File: src/rtl/mem_port_arb_pkg.sv
// Shared types for the memory-port arbiter: FSM state encoding and owner tags.
package arb_pkg;
  typedef enum logic [1:0] {IDLE, ACCESS, RESP} state_t;
  localparam logic OWN_CORE = 1'b0;
  localparam logic OWN_LDR  = 1'b1;
endpackage

File: src/rtl/mem_port_arb_if.sv
// Bus bundle between the two requesters, the arbiter and the memory port.
interface mem_port_arb_if #(parameter int AW = 32, parameter int DW = 32);
  logic          c_req, c_we, c_gnt, c_rvalid;
  logic [AW-1:0] c_addr;
  logic [DW-1:0] c_wdata;
  logic          d_req, d_we, d_gnt, d_rvalid;
  logic [AW-1:0] d_addr;
  logic [DW-1:0] d_wdata;
  logic [DW-1:0] rdata;
  logic          m_en, m_we;
  logic [AW-1:0] m_addr;
  logic [DW-1:0] m_wdata, m_rdata;

  modport slave (
    input  c_req, c_we, c_addr, c_wdata, d_req, d_we, d_addr, d_wdata, m_rdata,
    output c_gnt, c_rvalid, d_gnt, d_rvalid, rdata, m_en, m_we, m_addr, m_wdata
  );
  modport master (
    output c_req, c_we, c_addr, c_wdata, d_req, d_we, d_addr, d_wdata, m_rdata,
    input  c_gnt, c_rvalid, d_gnt, d_rvalid, rdata, m_en, m_we, m_addr, m_wdata
  );
endinterface

File: src/rtl/mem_port_arb_starve_cnt.sv
// Saturating counter of consecutive core grants taken while the loader waits.
module arb_starve_cnt #(
  parameter int MAX = 4
) (
  input  logic clk,
  input  logic rst,
  input  logic inc,
  input  logic clr,
  output logic at_max
);
  localparam int CW = $clog2(MAX + 1);
  logic [CW-1:0] cnt;

  always_ff @(posedge clk or negedge rst) begin
    if (!rst)                      cnt <= '0;
    else if (clr)                  cnt <= '0;
    else if (inc && !at_max)       cnt <= cnt + 1'b1;
  end

  assign at_max = (cnt == CW'(MAX));
endmodule

File: src/rtl/mem_port_arb.sv
// Core/loader arbiter for the single memory port: grant, fixed-latency access, response.
module mem_port_arb
  import arb_pkg::*;
#(
  parameter int AW         = 32,
  parameter int DW         = 32,
  parameter int MEM_LAT    = 1,
  parameter int STARVE_MAX = 4
) (
  input  logic           clk,
  input  logic           rst,
  mem_port_arb_if.slave  bus
);
  localparam int LW = $clog2(MEM_LAT + 1);

  state_t        state, nxt;
  logic [LW-1:0] lat_cnt;
  logic          own, cap_we, starve_max, pick_d, grant, last, sel_we;
  logic          m_en_q, m_we_q, c_rv_q, d_rv_q;
  logic [AW-1:0] m_addr_q;
  logic [DW-1:0] m_wdata_q, rdata_q;

  always_comb begin
    pick_d = bus.d_req && (!bus.c_req || starve_max);
    // gated by rst so grants stay low while the block is held in reset
    grant  = rst && (state == IDLE) && (bus.c_req || bus.d_req);
    sel_we = pick_d ? bus.d_we : bus.c_we;
    last   = (lat_cnt == LW'(MEM_LAT - 1));
    nxt    = state;
    case (state)
      IDLE:    if (grant) nxt = ACCESS;
      ACCESS:  if (last)  nxt = RESP;
      RESP:    nxt = IDLE;
      default: nxt = IDLE;
    endcase
  end

  always_ff @(posedge clk or negedge rst) begin
    if (!rst) begin
      state     <= IDLE;
      lat_cnt   <= '0;
      own       <= OWN_CORE;
      cap_we    <= 1'b0;
      m_addr_q  <= '0;
      m_wdata_q <= '0;
      rdata_q   <= '0;
      m_en_q    <= 1'b0;
      m_we_q    <= 1'b0;
      c_rv_q    <= 1'b0;
      d_rv_q    <= 1'b0;
    end else begin
      state   <= nxt;
      lat_cnt <= (state == ACCESS && !last) ? lat_cnt + 1'b1 : '0;
      if (grant) begin
        own       <= pick_d ? OWN_LDR : OWN_CORE;
        cap_we    <= sel_we;
        m_addr_q  <= pick_d ? bus.d_addr  : bus.c_addr;
        m_wdata_q <= pick_d ? bus.d_wdata : bus.c_wdata;
      end
      if (state == ACCESS && last && !cap_we) rdata_q <= bus.m_rdata;
      m_en_q <= (nxt == ACCESS);
      m_we_q <= (nxt == ACCESS) && (grant ? sel_we : cap_we);
      c_rv_q <= (nxt == RESP) && (own == OWN_CORE);
      d_rv_q <= (nxt == RESP) && (own == OWN_LDR);
    end
  end

  arb_starve_cnt #(.MAX(STARVE_MAX)) u_starve (
    .clk    (clk),
    .rst    (rst),
    .inc    (grant && !pick_d && bus.d_req),
    .clr    ((grant && pick_d) || (state == IDLE && !bus.d_req)),
    .at_max (starve_max)
  );

  assign bus.c_gnt    = grant && !pick_d;
  assign bus.d_gnt    = grant && pick_d;
  assign bus.c_rvalid = c_rv_q;
  assign bus.d_rvalid = d_rv_q;
  assign bus.rdata    = rdata_q;
  assign bus.m_en     = m_en_q;
  assign bus.m_we     = m_we_q;
  assign bus.m_addr   = m_addr_q;
  assign bus.m_wdata  = m_wdata_q;
endmodule

File: src/flat_wrapper.sv
// flat-port wrapper written by rule: the top's interface ports become plain ports
module mem_port_arb_flat import arb_pkg::*;
#(
  parameter int AW         = 32,
  parameter int DW         = 32,
  parameter int MEM_LAT    = 1,
  parameter int STARVE_MAX = 4
)
  (clk, rst, bus_c_req, bus_c_we, bus_c_addr, bus_c_wdata, bus_d_req, bus_d_we, bus_d_addr, bus_d_wdata, bus_m_rdata, bus_c_gnt, bus_c_rvalid, bus_d_gnt, bus_d_rvalid, bus_rdata, bus_m_en, bus_m_we, bus_m_addr, bus_m_wdata);
  mem_port_arb_if #(.AW(AW), .DW(DW)) bus_i ();
  input  logic clk;
  input  logic rst;
  input wire logic [$bits(bus_i.c_req)-1:0] bus_c_req;
  input wire logic [$bits(bus_i.c_we)-1:0] bus_c_we;
  input wire logic [$bits(bus_i.c_addr)-1:0] bus_c_addr;
  input wire logic [$bits(bus_i.c_wdata)-1:0] bus_c_wdata;
  input wire logic [$bits(bus_i.d_req)-1:0] bus_d_req;
  input wire logic [$bits(bus_i.d_we)-1:0] bus_d_we;
  input wire logic [$bits(bus_i.d_addr)-1:0] bus_d_addr;
  input wire logic [$bits(bus_i.d_wdata)-1:0] bus_d_wdata;
  input wire logic [$bits(bus_i.m_rdata)-1:0] bus_m_rdata;
  output wire logic [$bits(bus_i.c_gnt)-1:0] bus_c_gnt;
  output wire logic [$bits(bus_i.c_rvalid)-1:0] bus_c_rvalid;
  output wire logic [$bits(bus_i.d_gnt)-1:0] bus_d_gnt;
  output wire logic [$bits(bus_i.d_rvalid)-1:0] bus_d_rvalid;
  output wire logic [$bits(bus_i.rdata)-1:0] bus_rdata;
  output wire logic [$bits(bus_i.m_en)-1:0] bus_m_en;
  output wire logic [$bits(bus_i.m_we)-1:0] bus_m_we;
  output wire logic [$bits(bus_i.m_addr)-1:0] bus_m_addr;
  output wire logic [$bits(bus_i.m_wdata)-1:0] bus_m_wdata;
  assign bus_i.c_req = bus_c_req;
  assign bus_i.c_we = bus_c_we;
  assign bus_i.c_addr = bus_c_addr;
  assign bus_i.c_wdata = bus_c_wdata;
  assign bus_i.d_req = bus_d_req;
  assign bus_i.d_we = bus_d_we;
  assign bus_i.d_addr = bus_d_addr;
  assign bus_i.d_wdata = bus_d_wdata;
  assign bus_i.m_rdata = bus_m_rdata;
  assign bus_c_gnt = bus_i.c_gnt;
  assign bus_c_rvalid = bus_i.c_rvalid;
  assign bus_d_gnt = bus_i.d_gnt;
  assign bus_d_rvalid = bus_i.d_rvalid;
  assign bus_rdata = bus_i.rdata;
  assign bus_m_en = bus_i.m_en;
  assign bus_m_we = bus_i.m_we;
  assign bus_m_addr = bus_i.m_addr;
  assign bus_m_wdata = bus_i.m_wdata;
  mem_port_arb #(.AW(AW), .DW(DW), .MEM_LAT(MEM_LAT), .STARVE_MAX(STARVE_MAX)) u_core (.clk(clk), .rst(rst), .bus(bus_i));
endmodule
File: config.mk
export PLATFORM = asap7
export DESIGN_NAME = mem_port_arb_flat
export DESIGN_NICKNAME = d
export VERILOG_FILES = /design/src/rtl/mem_port_arb_pkg.sv /design/src/rtl/mem_port_arb_if.sv /design/src/rtl/mem_port_arb_starve_cnt.sv /design/src/rtl/mem_port_arb.sv /design/src/flat_wrapper.sv
export SDC_FILE = /design/constraint.sdc
export NUM_CORES = 1
export LEC_CHECK = 0
export ABC_AREA = 1
export ABC_CLOCK_PERIOD_IN_PS = 530
export BUFFER_PORTS_ARGS = -buffer_cell BUFx4_ASAP7_75t_R
export CORE_MARGIN = 1
export CORE_UTILIZATION = 54
export CORNER = BC
export DETAILED_ROUTE_END_ITERATION = 6
export PLACE_DENSITY = 0.94
export SYNTH_ARGS = -nofsm -noshare
export SYNTH_HDL_FRONTEND = slang
export SYNTH_SLANG_ARGS = --single-unit
export TNS_END_PERCENT = 30
File: constraint.sdc
# times in ps, capacitances in fF
create_clock -name clk -period 530 [get_ports clk]
set_input_delay 159 -clock clk [delete_from_list [all_inputs] [get_ports clk]]
set_output_delay 159 -clock clk [all_outputs]
set_load 5 [all_outputs]
==> impl_metrics.csv <==
group,metric,value,unit
outcome,status,"completed",
global_route,grt_max_degree,107,
global_route,grt_util_all_layers,11.9,%
logic_synthesis,synth_warnings,1,
logic_synthesis,syn_area,81.2,um^2
sta,fin_tns_setup,0,ps
job,maxCapViolCount,0,
floorplan,die_w,14.3,um
placement,port_buffers,267,
detailed_routing,drtIter0Drc,147,
sta,fin_crit_sh,85.8,%
floorplan,core.rowCount,45,
detailed_routing,ant_nets,0,
final_layout,utilization,77.2,%
worst_setup_path,start_kind,"input port",
worst_setup_path,worstPathArrival,296,ps
hold_path,hold_path.class,"flip-flop to flip-flop",
detailed_routing,wl_per_cell,1.84,um
sta,min_period,455,ps
final_layout,drive_above_1_share,30.8,%
detailed_routing,vias,6412,
global_route,grt_overflow_total,0,
clocking,cts-root-buf,"BUFx4",
worst_setup_path,r2r-start,"u_core.state[1]$_DFF_PN0_",
clocking,clk_pin_slew_worst_paths,23,ps
floorplan,initial_utilization,54.8,%
sta,tightestPinTransition,225,ps
final_layout,final_common_cell,"BUFx4",
pwr,power_leakage,53.1,nW
clocking,cts_resized,0,
clocking,worstSkewPairLatency,50,ps
detailed_routing,firstDrtPassIters,3,
clocking,postCtsHoldBufs,0,
floorplan,io_pins,268,
clocking,post-cts-setup-buffers,0,
final_layout,layout_common_cells,"276 x BUFx4, 171 x INVx1, 106 x DFFASRHQNx1, 106 x TIEHIx1",
final_layout,antenna_cells,0,
hold_path,worstHoldStart,"u_core.own$_DFFE_PN0P_",
sta,setup_violations,0,
pwr,p_per_area,11500,nW/um^2
sta,fin_worst_hold_slack,43.9,ps
detailed_routing,wirelength,1940,um
clocking,cts_buffers,9,
logic_synthesis,seq_area_frac_synth,49.5,%
final_layout,layout.nets,1125,
placement,place_hpwl,1510,um
worst_setup_path,cp_max_fo,17,
logic_synthesis,synth_cell_types,19,
global_route,grt_pass1_vias,6175,
global_route,grt_pass1_wl,3120,um
detailed_routing,vias_per_cell,6.08,
detailed_routing,drc,0,
floorplan,die_area,203,um^2
sta,fin_skew,4.24,ps
clocking,cts_tree,"done",
sta,finalHoldViolCount,0,
sta,timing.fmax,2200,MHz
final_layout,areaGrowthSynthToFinish,40.9,%
worst_setup_path,end_kind,"primary output",
sta,maxSlewHeadroom,29.8,%
worst_setup_path,setup.worst_path.class,"input port to primary output",
floorplan,die_y,14.3,um
clocking,clockBufferDepth,2,
pwr,vdd_drop_max,3390,uV
sta,slew_viol_final,0,
logic_synthesis,synth.avg_cell_area,0.134,um^2
worst_setup_path,required,371,ps
sta,rsz0062_at_grt,"no",
logic_synthesis,synth-seq-cells,106,
clocking,cts_max_level,3,
worst_setup_path,crit_start,"bus_d_req",
clocking,clock_sinks,106,
floorplan,core,148,um^2
placement,gp_congestion,0.557,
logic_synthesis,synthCells,604,
-- critical path, cell delays in order --
cell     delay [ps]
BUFx4            20
OA21x2           20
NAND2x1          20
NOR2x2           36
BUFx4            39
-- Yosys cell counts --
| cell type | number | area (um^2) |
|---|---|---|
| AND2x2 | 3 | 0.262 |
| AND3x1 | 36 | 3.15 |
| AO21x1 | 35 | 3.06 |
| AOI21x1 | 69 | 8.05 |
| BUFx12f | 4 | 1.05 |
| BUFx2 | 18 | 1.31 |
| BUFx3 | 3 | 0.262 |
| BUFx4f | 5 | 0.583 |
| BUFx6f | 2 | 0.292 |
| DFFASRHQNx1 | 106 | 40.2 |
| INVx1 | 171 | 7.48 |
| NAND2x1 | 8 | 0.700 |
| NAND2x2 | 2 | 0.292 |
| NAND3x1 | 1 | 0.160 |
| NOR2x1 | 69 | 6.04 |
| NOR2x2 | 2 | 0.292 |
| OA21x2 | 2 | 0.204 |
| OAI21x1 | 67 | 7.81 |
| TIEHIx1 | 1 | 0.0437 |
-- flip-flops by register name, indices dropped and copies added (netlist names) --
name                 flops
u_core.bus.c_rvalid      1
u_core.bus.d_rvalid      1
u_core.bus.m_addr       32
u_core.bus.m_wdata      32
u_core.bus.m_we          1
u_core.bus.rdata        32
u_core.cap_we            1
u_core.own               1
u_core.state             2
u_core.u_starve.cnt      3
-- through the flow --
stage,total power (W),setup WS (ps),instance area [um^2],cells
after CTS,0.00132,74.0,114,1054
after global placement,0.00114,75.8,113,1038
after detailed placement,0.00115,74.5,113,1038
after floorplan,0.000903,129,85.8,709
final,0.00132,75.2,114,1054
after global routing,0.00136,70.8,114,1054
-- path summary, 6_finish.rpt --
| kind | slack [ps] | cells after the start | to |
|---|---|---|---|
| worst max-delay path | 75 | 5 | bus_d_gnt |
| worst min-delay path | 44 | 1 | u_core.bus.c_rvalid$_DFF_PN0_ |
| worst max register to register | 234 | 7 | u_core.bus.m_addr[0]$_DFFE_PN0P_ |
| worst min register to register | 44 | 1 | u_core.bus.c_rvalid$_DFF_PN0_ |
| max in group asynchronous | 347 | 2 | u_core.bus.m_wdata[27]$_DFFE_PN0P_ |
| min in group asynchronous | 142 | 2 | u_core.bus.rdata[15]$_DFFE_PN0P_ |
-- power breakdown --
group          total (W)  switching [W]  internal, W
logic           0.000675       0.000377     0.000298
registers       0.000468      0.0000653     0.000402
clock network   0.000173       0.000110    0.0000628
-- logic make-up after synthesis --
logic type      after synthesis  share of synthesized area [%]
compound gates              173                           23.6
other cells                   1                         0.0539
flops                       106                           49.5
buf+inv                     203                           13.5
simple gates                121                           13.4
-- metal layers --
metal	part of all wire, %	vias to the layer above	global-route usage (%)	wire (um)
M7	0	-	0	0
M6	0	0	0	0
M5	9.8	0	7.29	189
M4	13	186	4.36	247
M3	47	573	22.3	908
M2	30	3228	24.9	591
M1	-	2425	-	-
-- area by class of cell --
class                      instances  area [um^2]
inverter                         171         7.48
fill                             711         33.8
clock buffer                      10         1.15
clock inverter                     6        0.583
tie                              106         4.64
sequential                       106         40.2
timing repair buffer             271         27.7
multi-input combinational        294         30.1
tap                               90         2.62
Power figures use the tool's default switching activity.
